### src/rtl/mmio_pkg.sv
// Shared constants for the MMIO / performance-monitor block: I/O page
// offsets, CTRL register bit positions and the default halt marker.
`timescale 1ns/1ps
package mmio_pkg;

   // Word offsets within the I/O page (off = mem_addr[7:0])
   localparam logic [7:0] OFF_LED   = 8'h00;
   localparam logic [7:0] OFF_SW    = 8'h04;
   localparam logic [7:0] OFF_TOTAL = 8'h08;
   localparam logic [7:0] OFF_STALL = 8'h0C;
   localparam logic [7:0] OFF_FLUSH = 8'h10;
   localparam logic [7:0] OFF_CTRL  = 8'h14;

   // CTRL register bit positions
   localparam int unsigned CTRL_CLR = 0;
   localparam int unsigned CTRL_FRZ = 1;

   // LED value software writes to mark the end of a program
   localparam logic [7:0] HALT_PATTERN_DEFAULT = 8'h0F;

endpackage : mmio_pkg

### src/rtl/mmio_perf_io_sat_counter.sv
// sat_counter: CNT_W-wide up-counter that sticks at all-ones.
// clr has priority over everything; hold suppresses counting.
`timescale 1ns/1ps
module sat_counter #(
   parameter int unsigned CNT_W = 32
) (
   input  logic             clk,
   input  logic             rst_n,
   input  logic             inc_i,
   input  logic             clr_i,
   input  logic             hold_i,
   output logic [CNT_W-1:0] cnt_o
);

   logic [CNT_W-1:0] cnt_q, cnt_d;

   // Next count: clear wins, otherwise increment unless held or saturated
   always_comb begin
      cnt_d = cnt_q;
      if (clr_i) begin
         cnt_d = '0;
      end else if (inc_i && !hold_i && (cnt_q != '1)) begin
         cnt_d = cnt_q + CNT_W'(1);
      end
   end

   // Count register with synchronous active-low reset
   always_ff @(posedge clk) begin
      if (!rst_n) begin
         cnt_q <= '0;
      end else begin
         cnt_q <= cnt_d;
      end
   end

   assign cnt_o = cnt_q;

endmodule : sat_counter

### src/rtl/mmio_perf_io.sv
// mmio_perf_io: I/O page decoder (LED, switches, CTRL) and the
// total/stall/flush performance counters with halt/freeze control.
// Optional switch debouncer is built when SW_DEBOUNCE_EN is defined.
`timescale 1ns/1ps
module mmio_perf_io
   import mmio_pkg::*;
#(
   parameter logic [15:0]  IO_BASE_HI      = 16'hFFFF,
   parameter logic [7:0]   HALT_PATTERN    = HALT_PATTERN_DEFAULT,
   parameter int unsigned  CNT_W           = 32,
   parameter int unsigned  DEBOUNCE_CYCLES = 16
) (
   input  logic             clk,
   input  logic             rst_n,
   input  logic [31:0]      mem_addr,
   input  logic [31:0]      mem_wdata,
   input  logic             mem_we,
   input  logic             mem_re,
   output logic             io_sel,
   output logic [31:0]      io_rdata,
   input  logic             stall_in,
   input  logic             flush_in,
   input  logic [7:0]       switches,
   output logic [7:0]       leds,
   output logic [CNT_W-1:0] total_cycles,
   output logic [CNT_W-1:0] stall_cycles,
   output logic [CNT_W-1:0] flush_cycles,
   output logic             halted
);

   logic [7:0] off_w;
   logic       led_we, ctrl_we, cnt_clr, cnt_hold;
   logic [7:0] leds_q, leds_d;
   logic       halted_q, halted_d;
   logic       freeze_q, freeze_d;
   logic [7:0] sw_meta_q, sw_sync_q, sw_val;
   logic       unused_bus;

   // Low address bits and the page-internal high byte do not take part in decode
   assign unused_bus = ^{mem_wdata[31:8], mem_addr[15:8], mem_addr[1:0]};

   assign io_sel  = (mem_addr[31:16] == IO_BASE_HI);
   assign off_w   = {mem_addr[7:2], 2'b00};
   assign led_we  = io_sel && mem_we && (off_w == OFF_LED);
   assign ctrl_we = io_sel && mem_we && (off_w == OFF_CTRL);

   assign cnt_clr  = ctrl_we && mem_wdata[CTRL_CLR];
   assign cnt_hold = halted_q || freeze_q;

   // Next-state for LED, halt and freeze registers
   always_comb begin
      leds_d   = leds_q;
      halted_d = halted_q;
      freeze_d = freeze_q;
      if (led_we) begin
         leds_d = mem_wdata[7:0];
         if (mem_wdata[7:0] == HALT_PATTERN) begin
            halted_d = 1'b1;
         end
      end
      if (ctrl_we) begin
         if (mem_wdata[CTRL_CLR]) begin
            halted_d = 1'b0;
         end
         if (mem_wdata[CTRL_FRZ]) begin
            freeze_d = 1'b1;
         end
      end
   end

   // Control/status registers
   always_ff @(posedge clk) begin
      if (!rst_n) begin
         leds_q   <= '0;
         halted_q <= 1'b0;
         freeze_q <= 1'b0;
      end else begin
         leds_q   <= leds_d;
         halted_q <= halted_d;
         freeze_q <= freeze_d;
      end
   end

   assign leds   = leds_q;
   assign halted = halted_q;

   // Two-flop synchroniser for the asynchronous board switches
   always_ff @(posedge clk) begin
      if (!rst_n) begin
         sw_meta_q <= '0;
         sw_sync_q <= '0;
      end else begin
         sw_meta_q <= switches;
         sw_sync_q <= sw_meta_q;
      end
   end

`ifdef SW_DEBOUNCE_EN
   localparam int unsigned DEB_W = $clog2(DEBOUNCE_CYCLES + 1);

   logic [7:0]       sw_cand_q, sw_deb_q, sw_deb_d;
   logic [DEB_W-1:0] deb_cnt_q, deb_cnt_d;

   // Count consecutive identical samples; publish once the run is long enough
   always_comb begin
      deb_cnt_d = deb_cnt_q;
      sw_deb_d  = sw_deb_q;
      if (sw_sync_q != sw_cand_q) begin
         deb_cnt_d = DEB_W'(1);
      end else if (deb_cnt_q != DEB_W'(DEBOUNCE_CYCLES)) begin
         deb_cnt_d = deb_cnt_q + DEB_W'(1);
      end
      if (deb_cnt_d == DEB_W'(DEBOUNCE_CYCLES)) begin
         sw_deb_d = sw_sync_q;
      end
   end

   // Debouncer state
   always_ff @(posedge clk) begin
      if (!rst_n) begin
         sw_cand_q <= '0;
         sw_deb_q  <= '0;
         deb_cnt_q <= '0;
      end else begin
         sw_cand_q <= sw_sync_q;
         sw_deb_q  <= sw_deb_d;
         deb_cnt_q <= deb_cnt_d;
      end
   end

   assign sw_val = sw_deb_q;
`else
   logic unused_deb_cfg;

   // Debounce length only matters when the debouncer is built
   assign unused_deb_cfg = (DEBOUNCE_CYCLES == 0);
   assign sw_val         = sw_sync_q;
`endif

   // Performance counters
   sat_counter #(.CNT_W(CNT_W)) u_total (
      .clk(clk), .rst_n(rst_n), .inc_i(1'b1), .clr_i(cnt_clr),
      .hold_i(cnt_hold), .cnt_o(total_cycles)
   );

   sat_counter #(.CNT_W(CNT_W)) u_stall (
      .clk(clk), .rst_n(rst_n), .inc_i(stall_in), .clr_i(cnt_clr),
      .hold_i(cnt_hold), .cnt_o(stall_cycles)
   );

   sat_counter #(.CNT_W(CNT_W)) u_flush (
      .clk(clk), .rst_n(rst_n), .inc_i(flush_in), .clr_i(cnt_clr),
      .hold_i(cnt_hold), .cnt_o(flush_cycles)
   );

   // Zero-latency read mux over the current register state
   always_comb begin
      io_rdata = '0;
      if (io_sel && mem_re) begin
         case (off_w)
            OFF_LED:   io_rdata = {24'b0, leds_q};
            OFF_SW:    io_rdata = {24'b0, sw_val};
            OFF_TOTAL: io_rdata = 32'(total_cycles);
            OFF_STALL: io_rdata = 32'(stall_cycles);
            OFF_FLUSH: io_rdata = 32'(flush_cycles);
            OFF_CTRL:  io_rdata = {30'b0, freeze_q, halted_q};
            default:   io_rdata = '0;
         endcase
      end
   end

endmodule : mmio_perf_io
### config.mk
export PLATFORM = ihp-sg13g2
export DESIGN_NAME = mmio_perf_io
export DESIGN_NICKNAME = d
export VERILOG_FILES = /design/src/rtl/mmio_pkg.sv /design/src/rtl/mmio_perf_io_sat_counter.sv /design/src/rtl/mmio_perf_io.sv
export SDC_FILE = /design/constraint.sdc
export NUM_CORES = 1
export LEC_CHECK = 0
export ABC_AREA = 0
export BUFFER_PORTS_ARGS = -buffer_cell sg13g2_buf_2
export CORE_MARGIN = 25
export CORE_UTILIZATION = 50
export CTS_CLUSTER_DIAMETER = 150
export CTS_CLUSTER_SIZE = 7
export DETAILED_ROUTE_END_ITERATION = 10
export HOLD_SLACK_MARGIN = 0.08
export PLACE_DENSITY = 0.86
export SLEW_MARGIN = 30
export SYNTH_ARGS = -nofsm -noshare
export SYNTH_HDL_FRONTEND = slang
export SYNTH_SLANG_ARGS = --single-unit
### constraint.sdc
create_clock -name clk -period 1.4 [get_ports clk]
set_input_delay 0.28 -clock clk [delete_from_list [all_inputs] [get_ports clk]]
set_output_delay 0.28 -clock clk [all_outputs]
set_load 0.03 [all_outputs]
# --- Yosys cells after proc, flatten, opt, wreduce, memory -nomap -nowiden ---
# Index checks and enable logic that the tools add are counted.
totals:
  regBits: 122
  in_bits: 78
  output_inout_bits: 138
  wordCells: 43
classes:
  n_addsub: 3
  n_eq_ne: 10
  n_mux: 6
  n_bitwise: 1
  reduce_logical: 15
op_table:
  columns: ["cell", "n"]
  rows:
  - ["$pmux 32 s6", 1]
  - ["$add 32x1->32 const B", 3]
  - ["$ne 32x32->1 const B", 3]
  - ["$mux 32", 1]
  - ["$eq 16x16->1 const B", 1]
  - ["$eq 6x2->1 const B", 2]
  - ["$eq 6x3->1 const B", 2]
  - ["$logic_and 1x1->1", 10]
  - ["$eq 8x4->1 const B", 1]
  - ["$logic_not 8->1", 1]
  - ["$eq 6x1->1 const B", 1]
  - ["$mux 1", 4]
  - ["$reduce_and 2->1", 1]
  - ["$reduce_or 2->1", 1]
  - ["$logic_not 1->1", 1]
  - ["$logic_or 1x1->1", 1]
  - ["$not 1->1", 1]

# --- Depth between registers and ports, before layout ---
# Gate-level depths: netlist of the first run.
depth:
  depth_word: 6
  ltp_mapped: 9
  mapped_depth_nobuf: 5

# --- By module ---
# Synthesis of the first run repeated with hierarchy kept, for this count alone.
unflattened:
  hier_cells: 876
  area_unflattened_um2: 13639.4
modules_own_cells:
  columns: ["module", "instances", "cells_per_inst", "area_per_inst_um2", "seq_area_each_um2"]
  rows:
  - ["sat_counter", 3, 213, 3427.4, 1567.6]
  - ["mmio_perf_io", 1, 237, 3357.2, 1273.7]

# --- Least setup slack after synthesis of the first run ---
# OpenSTA, ideal clock, no wires.
synth_timing:
  kind: "input port to output port"
  startpoint: "input port mem_addr[27]"
  endpoint: "output port io_rdata[23]"
  arrival_time_ns: 1.605
  required_time_ns: 1.120
  slack_ns: -0.485
  cell_stages: 5
  path_buffers: 1
  path_cell_list: "nand4_1 > nor4_1 > nand2_1 > buf_1 > a21oi_1"
synth_between:
  elab_chain_cells: 3
synth_rtl:
  columns: ["item", "line", "source"]
  rows:
  - ["from (decl)", "mmio_perf_io.sv:15", "input logic [31:0] mem_addr,"]
  - ["$eq 16x16->1", "mmio_perf_io.sv:42", "assign io_sel = (mem_addr[31:16] == IO_BASE_HI);"]
  - ["net io_sel", "mmio_perf_io.sv:19", "output logic io_sel,"]
  - ["$logic_and 1x1->1", "mmio_perf_io.sv:159", "if (io_sel && mem_re) begin"]
  - ["$mux 32", "mmio_perf_io.sv:159", null]
  - ["to (decl)", "mmio_perf_io.sv:20", "output logic [31:0] io_rdata,"]
# The timed path passes the listed nets, and every way through them passes these cells.

# --- Final worst setup path of the first run ---
layout_timing:
  startpoint: "input port mem_addr[7]"
  endpoint: "output port io_rdata[19]"
layout_between:
  elab_chain_cells: 3
  word_cells_on_any_way: 8
  cone_classes: "5 x eq/ne; 2 x mux; 1 x reduce/logical"
layout_rtl:
  columns: ["item", "line", "source"]
  rows:
  - ["$eq 6x3->1, or another cell as far along", "mmio_perf_io.sv:160", "case (off_w)"]
  - ["$pmux 32 s6 (*)", "mmio_perf_io.sv:160", null]
  - ["$mux 32 (*)", "mmio_perf_io.sv:159", null]
# Every way passes the cells marked *; elsewhere a longest branch is shown, timed or not.

==> results.cfg, run 1 <==
[run_status]
status = complete, but fails checks
violations = max-fanout violations, negative setup slack

[critical_path]
rrSetupSlack_ns = 0.04
worstSetupStartpointType = primary input
r2r-start = u_flush.cnt_o[13]
critPathKind = primary input to primary output
crit_fanout = 7
critPathRequiredTime_ns = 1.12
endpoint_kind = primary output
cp_data_arrival_time_ns = 1.33
reg2regPathDepth = 7
r2r_end = u_flush.cnt_o[26]

[synthesis]
yosysUniqueCellTypes = 35
syn_inst = 905
avgSynthCellArea_um2 = 15.35
syn_area_mm2 = 0.01389
ys_seq_elements = 122
seq_area_frac_synth = 0.4303
yosysWarnings = 1

[hold_path]
whs_path_depth = 3
hp-start = flush_in
min_to = u_flush.cnt_o[0]
min_path_type = primary input to register

[floorplan]
core_area_mm2 = 0.02699
rows = 43
taps = 0
dieArea_mm2 = 0.04695
top_level_ports = 216
fp.dieH_um = 216.7
initial_core_util = 0.5146
die_w_um = 216.7

[sta]
holdWs_ns = 0.1194
finalWorstSetupSlack_ns = -0.2147
finalCriticalPeriod_ns = 1.615
slew_violations = 0
slew_headroom = 0.8956
tightest_slew_ns = 0.2617
finalSetupViolCount = 32
rsz0062_at_grt = yes
max_freq_mhz = 619.3
clock_skew_ns = 0.01728
hold_violations = 0
drv_fanout = 1
period_share = 1.153

[power]
combPwrFrac = 0.037
p_int_mw = 8.352
p_leak_nw = 593.2
total_power_mw = 9.980
switching_share = 0.1631
ir_drop_mv = 13.69
p_seq_frac = 0.479
p_sw_mw = 1.628
power_density_mw_per_mm2 = 490.9
power.share.clock = 0.485

[finish]
regArea_mm2 = 0.006002
nFillCells = 1134
multi_input_comb_area_mm2 = 0.007024
areaGrowthSynthToFinish_pct = 46.37
fin_area_mm2 = 0.02033
diodes = 0
final_cells = 1399
nNetsFinal = 1470
drive_gt1_frac = 0.2752

[placed_design]
place_congestion = 0.6056
dp.cells = 1297
dp_slack_ns = -0.2489
io_buffers = 181
place_area_mm2 = 0.01759
dp_hpwl_um = 29900

[cts]
clkTransAtPathRegs_ns = 0.02
root_buffer = buf_8
numCtsBuffers = 49
cts_max_path_buffers = 3
clkSinkCount = 122
cts_tree = done
cts.htree.levels = 5
worstSkewPairLatency_ns = 0.38

[drt]
wl_um = 40820
drt_iter0_drc = 773
route.vias.total = 8392
wl_per_cell_um = 29.18
ant_nets = 0
drc_errors = 0
viasPerCell = 5.999
firstDrtPassIters = 5

[global_route]
track_usage = 0.1096
grt_pass1_vias = 8034
antenna_found_initial = 0
globalRouteOverflowTotal = 0
grt_start_max_net_pins = 17
grt_pass1_wl_um = 58910

[run]
drv_cap = 0
[Yosys cell counts (all sizes together)]
master  number  area (µm²)
nand2       55       399.2
and4        15       219.5
nand3b       3       38.10
nor3        50       489.9
nor4        23       304.8
buf        104       999.7
and2        77       698.5
tiehi        1       7.258
a21oi       72       653.2
inv         40       217.7
and3        14       177.8
or3         30       388.3
nand2b       6       54.43
nor2        74       540.7
or4          3       43.55
or2          5       47.17
nand4       33       359.3
xnor2        4       58.06
a21o         3       38.10
nand3       32       290.3
o21ai       37       335.7
nor2b        4       36.29
a221oi      12       174.2
dfrbpq     122        5977
a22oi       30       325.5
mux2        56        1016
[sequential cells by signal (all words and copies together) (netlist names)]
register and count:
freeze_q 1, halted 1, leds 8, sw_meta_q 8, sw_sync_q 8, u_flush.cnt_o 32
u_stall.cnt_o 32, u_total.cnt_o 32
[placed cells by master, fill, tap and decap left out, types with 4 or more instances in the layout]
| master | Yosys | layout |
|---|---|---|
| buf_2 | 48 | 174 |
| buf_1 | 43 | 164 |
| tiehi | 1 | 122 |
| dfrbpq_1 | 122 | 108 |
| buf_8 | 7 | 89 |
| and2_1 | 77 | 74 |
| nor2_1 | 73 | 70 |
| mux2_1 | 56 | 56 |
| nand2_1 | 55 | 52 |
| inv_1 | 40 | 46 |
| a21oi_1 | 72 | 43 |
| o21ai_1 | 37 | 37 |
| nor3_1 | 45 | 37 |
| nand4_1 | 33 | 33 |
| nand3_1 | 32 | 32 |
| a22oi_1 | 30 | 30 |
| a21oi_2 | 0 | 29 |
| or3_1 | 26 | 25 |
| buf_16 | 0 | 21 |
| and3_1 | 14 | 14 |
| buf_4 | 6 | 14 |
| dfrbpq_2 | 0 | 14 |
| nor4_2 | 5 | 13 |
| and4_1 | 14 | 13 |
| nor3_2 | 5 | 13 |
| a221oi_1 | 12 | 12 |
| nor4_1 | 18 | 10 |
| dlygate4sd3_1 | 0 | 9 |
| nand2b_1 | 6 | 6 |
| or3_2 | 4 | 5 |
| nor2_2 | 1 | 4 |
| or2_1 | 4 | 4 |
| nor2b_1 | 4 | 4 |
| xnor2_1 | 4 | 4 |
[power groups by stage]
stage	logic [mW]	clock network (mW)	registers, mW
3_5_place_dp	0.312	0	4.81
6_report	0.365	4.84	4.78
3_3_place_gp	0.303	0	4.81
2_1_floorplan	0.154	0	4.83
5_1_grt	0.393	5.07	4.78
4_1_cts	0.339	4.84	4.78
[cells by family after synthesis]
family          synth area share
compound gates            0.1099
xor+xnor                0.004180
buf+inv                  0.08765
flops                     0.4303
mux                      0.07315
other cells            0.0005225
simple gates              0.2943
[final cells by class]
type,count,share of cell area
clock buffer,52,0.07505
clock inverter,6,0.001606
inverter,40,0.01071
multi-input combinational,638,0.3454
sequential,122,0.2952
tie,122,0.04355
timing repair buffer,419,0.2284
[layer usage]
layer   wire (µm)  share of wire  track usage  vias up
Metal1          -              -            -     4120
Metal2      21150           0.52       0.2803     3902
Metal3      17130           0.42       0.1663      363
Metal4       2453          0.060     0.004233        7
Metal5         86         0.0021            0        -
[worst max path at each step]
stage | cells past startpoint | from | end
after global placement | 8 | mem_addr[6] | io_rdata[31]
final | 9 | mem_addr[7] | io_rdata[19]
after global routing | 9 | mem_addr[7] | io_rdata[2]
after detailed placement | 9 | mem_addr[6] | io_rdata[27]
after CTS | 9 | mem_addr[5] | io_rdata[26]
after floorplan | 7 | mem_addr[6] | io_rdata[2]
[stage by stage]
stage / util / setup TNS (ns)
finish: 0.7532 / -5.663
CTS: 0.7364 / -4.344
floorplan: - / -3.234
global route: 0.7532 / -8.243
detailed placement: 0.6516 / -17.85
global placement: 0.6516 / -13.75
[critical path: stages]
cell,delay [ns]
buf_16,0.06
nor4_2,0.22
and2_1,0.16
and2_2,0.15
buf_8,0.11
buf_1,0.08
a22oi_1,0.08
a21oi_2,0.10
buf_8,0.10
[what timing repair did]
action	CTS	global route
gates resized for setup	78	40
hold endpoints to repair	8	1
endpoints found under the setup margin	43	84
pin swaps	44	49
setup buffers	8	28
hold buffers	8	1
Power figures use the tool's default switching activity.
==> run 2: changes to the inputs <==
- GPL_TIMING_DRIVEN: unset -> 0
==> run 2 against run 1 <==
Net effect:
- clock power up 3%
- sequential power about the same
- final cell count up 5.1%
- die area unchanged
- critical path depth unchanged
- the run still ends with max-fanout violations, negative setup slack unresolved
- worst setup slack worse by 0.17 ns
- clock skew down 0.0059 ns
- critical path type unchanged
- largest power group unchanged
- register-to-register slack worse by 0.29 ns
- first-iteration DRC count up 69%
- core utilization up 9.0 points
- sequential share of layout area down 2.8 points
==> results.cfg, run 2 (synthesis results as in run 1) <==
[run_status]
status = complete, but fails checks
violations = max-fanout violations, negative setup slack

[sta]
holdWs_ns = 0.1169
period_share = 1.273
setup_tns_ns = -14.55
rsz0062_at_grt = yes
tightest_slew_ns = 0.3111
drv_fanout = 1
clock_skew_ns = 0.01138
finalSetupViolCount = 93
max_freq_mhz = 561.3
finalWorstSetupSlack_ns = -0.3815
hold_violations = 0
slew_violations = 0
slew_headroom = 0.8759
finalCriticalPeriod_ns = 1.782

[hold_path]
whs_path_depth = 3
hp-start = flush_in
min_path_type = primary input to register
min_to = u_flush.cnt_o[0]

[finish]
final_common_cell = buf_2
drive_gt1_frac = 0.3773
areaGrowthSynthToFinish_pct = 63.95
diodes = 0
regArea_mm2 = 0.006078
multi_input_comb_area_mm2 = 0.007325
nNetsFinal = 1541
layout_common_cells = buf_2, buf_1, buf_8, tiehi, and2_1
nFillCells = 792

[global_route]
grt_start_max_net_pins = 17
track_usage = 0.1250
antenna_found_initial = 0
globalRouteOverflowTotal = 0
grt_pass1_wl_um = 66290
grt_pass1_vias = 8541

[critical_path]
reg2regPathDepth = 9
worstSetupStartpointType = primary input
r2r-start = u_flush.cnt_o[3]
critPathRequiredTime_ns = 1.12
endpoint_kind = primary output
critPathKind = primary input to primary output
cp_data_arrival_time_ns = 1.50
crit_fanout = 6
rrSetupSlack_ns = -0.25
r2r_end = u_flush.cnt_o[25]
setup.worst_path.start = mem_addr[4]

[power]
p_sw_mw = 1.797
p_leak_nw = 542.6
power_density_mw_per_mm2 = 449.5
combPwrFrac = 0.047
p_int_mw = 8.441
ir_drop_mv = 9.291
p_seq_frac = 0.468
power.share.clock = 0.485
switching_share = 0.1755

[cts]
cts.htree.levels = 5
root_buffer = buf_8
clkTransAtPathRegs_ns = 0.03
cts_max_path_buffers = 3
numCtsBuffers = 49
worstSkewPairLatency_ns = 0.38
clkSinkCount = 122
cts_tree = done

[drt]
drt_iter0_drc = 1306
firstDrtPassIters = 5
viasPerCell = 6.705
wl_um = 53730
drc_errors = 0
ant_nets = 0
route.vias.total = 9863
wl_per_cell_um = 36.52

[placed_design]
place_congestion = 0.6026
io_buffers = 179
dp_hpwl_um = 30160

[floorplan]
taps = 0
core_area_mm2 = 0.02699
initial_core_util = 0.5146
fp.dieH_um = 216.7
die_w_um = 216.7
top_level_ports = 216
rows = 43
dieArea_mm2 = 0.04695

[run]
drv_cap = 0
run 2: repair_timing:
action	CTS	global route
setup buffers	103	119
endpoints found under the setup margin	127	138
endpoints found under the hold margin	8	0
pin swaps	74	106
hold buffers	8	0
gates resized for setup	285	153
run 2: worst max-delay path by stage:
stage / endpoint
floorplan: io_rdata[2]
global placement: io_rdata[6]
detailed placement: u_total.cnt_o[31]
CTS: io_rdata[12]
global route: io_rdata[2]
finish: io_rdata[4]
run 2: through the flow:
stage / setup slack (ns) / cells / total power, mW / util / area (µm²)
global placement: -0.4498 / 1205 / 5.079 / 0.6191 / 16710
global route: -0.4437 / 1471 / 10.43 / 0.8437 / 22770
detailed placement: -0.8674 / 1248 / 5.104 / 0.6307 / 17020
floorplan: -0.1090 / 1026 / 4.980 / - / 15090
CTS: -0.3014 / 1382 / 10.08 / 0.7861 / 21220
finish: -0.3815 / 1471 / 10.24 / 0.8437 / 22770
run 2: layer usage:
layer / wire [µm] / track usage / vias to the layer above
Metal1: - / - / 4270
Metal2: 25240 / 0.3234 / 4636
Metal3: 21020 / 0.1821 / 937
Metal4: 7411 / 0.01095 / 20
Metal5: 55 / 0 / -
run 2: final cells by class:
| class | instances | area share |
|---|---|---|
| sequential | 122 | 0.2669 |
| inverter | 40 | 0.009560 |
| timing repair buffer | 424 | 0.2428 |
| buffer | 66 | 0.05147 |
| clock inverter | 6 | 0.001434 |
| tie | 122 | 0.03888 |
| clock buffer | 53 | 0.06732 |
| multi-input combinational | 638 | 0.3216 |
run 2: worst max-delay path, stage by stage:
cell	delay [ns]
buf_16	0.06
nor4_2	0.19
buf_1	0.11
and2_2	0.11
buf_1	0.15
a22oi_1	0.16
nand2b_1	0.16
a21oi_2	0.13
buf_4	0.14
run 2: power groups by stage:
stage | registers, mW | logic [mW] | clock network (mW)
after floorplan | 4.83 | 0.154 | 0
after global routing | 4.79 | 0.513 | 5.13
final | 4.79 | 0.486 | 4.97
after global placement | 4.81 | 0.265 | 0
after CTS | 4.78 | 0.429 | 4.87
after detailed placement | 4.82 | 0.288 | 0
==> run 3: changes to the inputs <==
- CELL_PAD_IN_SITES_DETAIL_PLACEMENT: unset -> 1
- CELL_PAD_IN_SITES_GLOBAL_PLACEMENT: unset -> 2
- CORE_UTILIZATION: 50 -> 31
- PLACE_DENSITY: 0.86 -> 0.85
==> run 3 against run 2 <==
Net effect:
- the run still ends with max-fanout violations, negative setup slack unresolved
- combinational power fell by 15%
- sequential cell count unchanged
- non-clock buffer count is 14 lower
- final cell count decreased by 1.1%
- final area down 3.4%
- sequential power about the same
- wire length decreased by 9.2%
- sequential share of layout area increased by 0.99 points
==> results.cfg, run 3 (synthesis results as in run 1) <==
[placed_design]
dp_hpwl_um = 35270
place_congestion = 0.5853
dp_slack_ns = -1.307
io_buffers = 179
dp.cells = 1248
place_area_mm2 = 0.01702

[finish]
final_cells = 1455
fin_area_mm2 = 0.02201
nNetsFinal = 1527
drive_gt1_frac = 0.3759
diodes = 0
layout_common_cells = buf_2, buf_1, tiehi, buf_8, and2_1
fin_util = 0.5012
final_common_cell = buf_2
areaGrowthSynthToFinish_pct = 58.41

[floorplan]
taps = 0
dieArea_mm2 = 0.06848
core_area_mm2 = 0.04391
top_level_ports = 216
initial_core_util = 0.3164
rows = 55
die_w_um = 261.7
fp.dieH_um = 261.7

[critical_path]
critPathKind = primary input to primary output
worst-path-buf-inv = 6
cp_data_arrival_time_ns = 1.43
endpoint_kind = primary output
worstSetupStartpointType = primary input
path_delay_family = buffers and inverters
critical_path.most_common_cell = buf_8
critPathMaxStageDelay_ns = 0.16
crit_fanout = 8
crit_chain = buf_16, nor4_2, buf_2, and2_2, and2_1, buf_8, buf_8, buf_8, a22oi_1, a21oi_2, buf_8
crit_slowest_cell = a22oi_1
critPathRequiredTime_ns = 1.12

[cts]
cts_max_path_buffers = 3
cts_tree = done
root_buffer = buf_8
worstSkewPairLatency_ns = 0.37
clkTransAtPathRegs_ns = 0.02
numCtsBuffers = 49
clkSinkCount = 122
cts.htree.levels = 5

[power]
p_int_mw = 8.375
power_density_mw_per_mm2 = 456.7
p_leak_nw = 1408
power.share.clock = 0.483
switching_share = 0.1664
p_sw_mw = 1.672
p_seq_frac = 0.476
combPwrFrac = 0.041
total_power_mw = 10.05
ir_drop_mv = 8.375

[global_route]
grt_pass1_wl_um = 68050
grt_pass1_vias = 8526
track_usage = 0.08848
antenna_found_initial = 0
grt_start_max_net_pins = 17
globalRouteOverflowTotal = 0

[drt]
wl_um = 48790
route.vias.total = 8343
drt_iter0_drc = 472
drc_errors = 0
routed-wl-metal4_um = 1251
wl_per_cell_um = 33.53
firstDrtPassIters = 5
ant_nets = 0
viasPerCell = 5.734
wl_metal2_um = 26310
dr_wl_metal3_um = 21230

[sta]
finalSetupViolCount = 48
max_freq_mhz = 584.4
tightest_slew_ns = 0.2488
finalWorstSetupSlack_ns = -0.3111
rsz0062_at_grt = yes
drv_fanout = 1
slew_violations = 0
holdWs_ns = 0.1263
period_share = 1.222
setup_tns_ns = -8.171
slew_headroom = 0.9008
clock_skew_ns = 0.004212
hold_violations = 0
finalCriticalPeriod_ns = 1.711

[run_status]
status = complete, but fails checks
violations = max-fanout violations, negative setup slack

[run]
drv_cap = 0

[hold_path]
min_path_type = primary input to register
==> run 3: changes by cell type in the layout (fill, tap and decap cells not counted), moves of 4 or more <==
cell and change:
buf_1 +6, dfrbpq_2 +7, buf_8 -14, nand2_1 +4, nand2_2 -4, buf_16 -12, buf_2 +13, dfrbpq_1 -7
buf_4 -9
==> run 3: worst reg2reg max path: stages, from the launching register on <==
cell	delay, ns
dfrbpq_1	0.22
and3_2	0.21
and3_2	0.19
nand4_1	0.12
buf_2	0.14
buf_8	0.09
buf_16	0.08
nor3_2	0.10
mux2_1	0.19
==> run 3: area by class of cell <==
| class | instances | area, µm² |
|---|---|---|
| inverters | 40 | 217.7 |
| clock buffers | 51 | 1519 |
| tie cells | 122 | 885.4 |
| multi-input cells | 638 | 7386 |
| flip-flops and latches | 122 | 6091 |
| fillers | 3001 | 21900 |
| repair buffers | 409 | 4794 |
| clock inverters | 6 | 32.66 |
| plain buffers | 67 | 1080 |
==> run 3: what timing repair did <==
action | CTS | global route
setup endpoints to repair | 136 | 131
setup buffers | 77 | 107
gates resized for setup | 245 | 135
pin swaps | 69 | 87
hold endpoints to repair | 8 | 0
hold buffers | 8 | 0
==> run 3: metal layers <==
metal / vias to the layer above / share of wire / GRT usage
Metal2: 3919 / 0.54 / 0.2172
Metal4: 0 / 0.026 / 0.001446
Metal5: - / 0 / 0
Metal3: 171 / 0.44 / 0.1428
Metal1: 4253 / - / -
==> run 3: final timing paths <==
kind,slack (ns),cells after the start,end,from
worst max-delay path,-0.31,11,io_rdata[20],mem_addr[7]
worst min-delay path,0.13,3,u_flush.cnt_o[0],flush_in
worst max register to register,-0.06,8,u_flush.cnt_o[23],u_flush.cnt_o[12]
worst min register to register,0.26,1,sw_sync_q[4],sw_meta_q[4]
==> run 3: power groups by stage <==
stage	Sequential [mW]	Clock, mW	Combinational (mW)
after floorplan	4.83	0	0.154
after global placement	4.82	0	0.276
after detailed placement	4.82	0	0.300
after CTS	4.78	4.87	0.356
after global routing	4.79	5.06	0.454
final	4.79	4.85	0.415
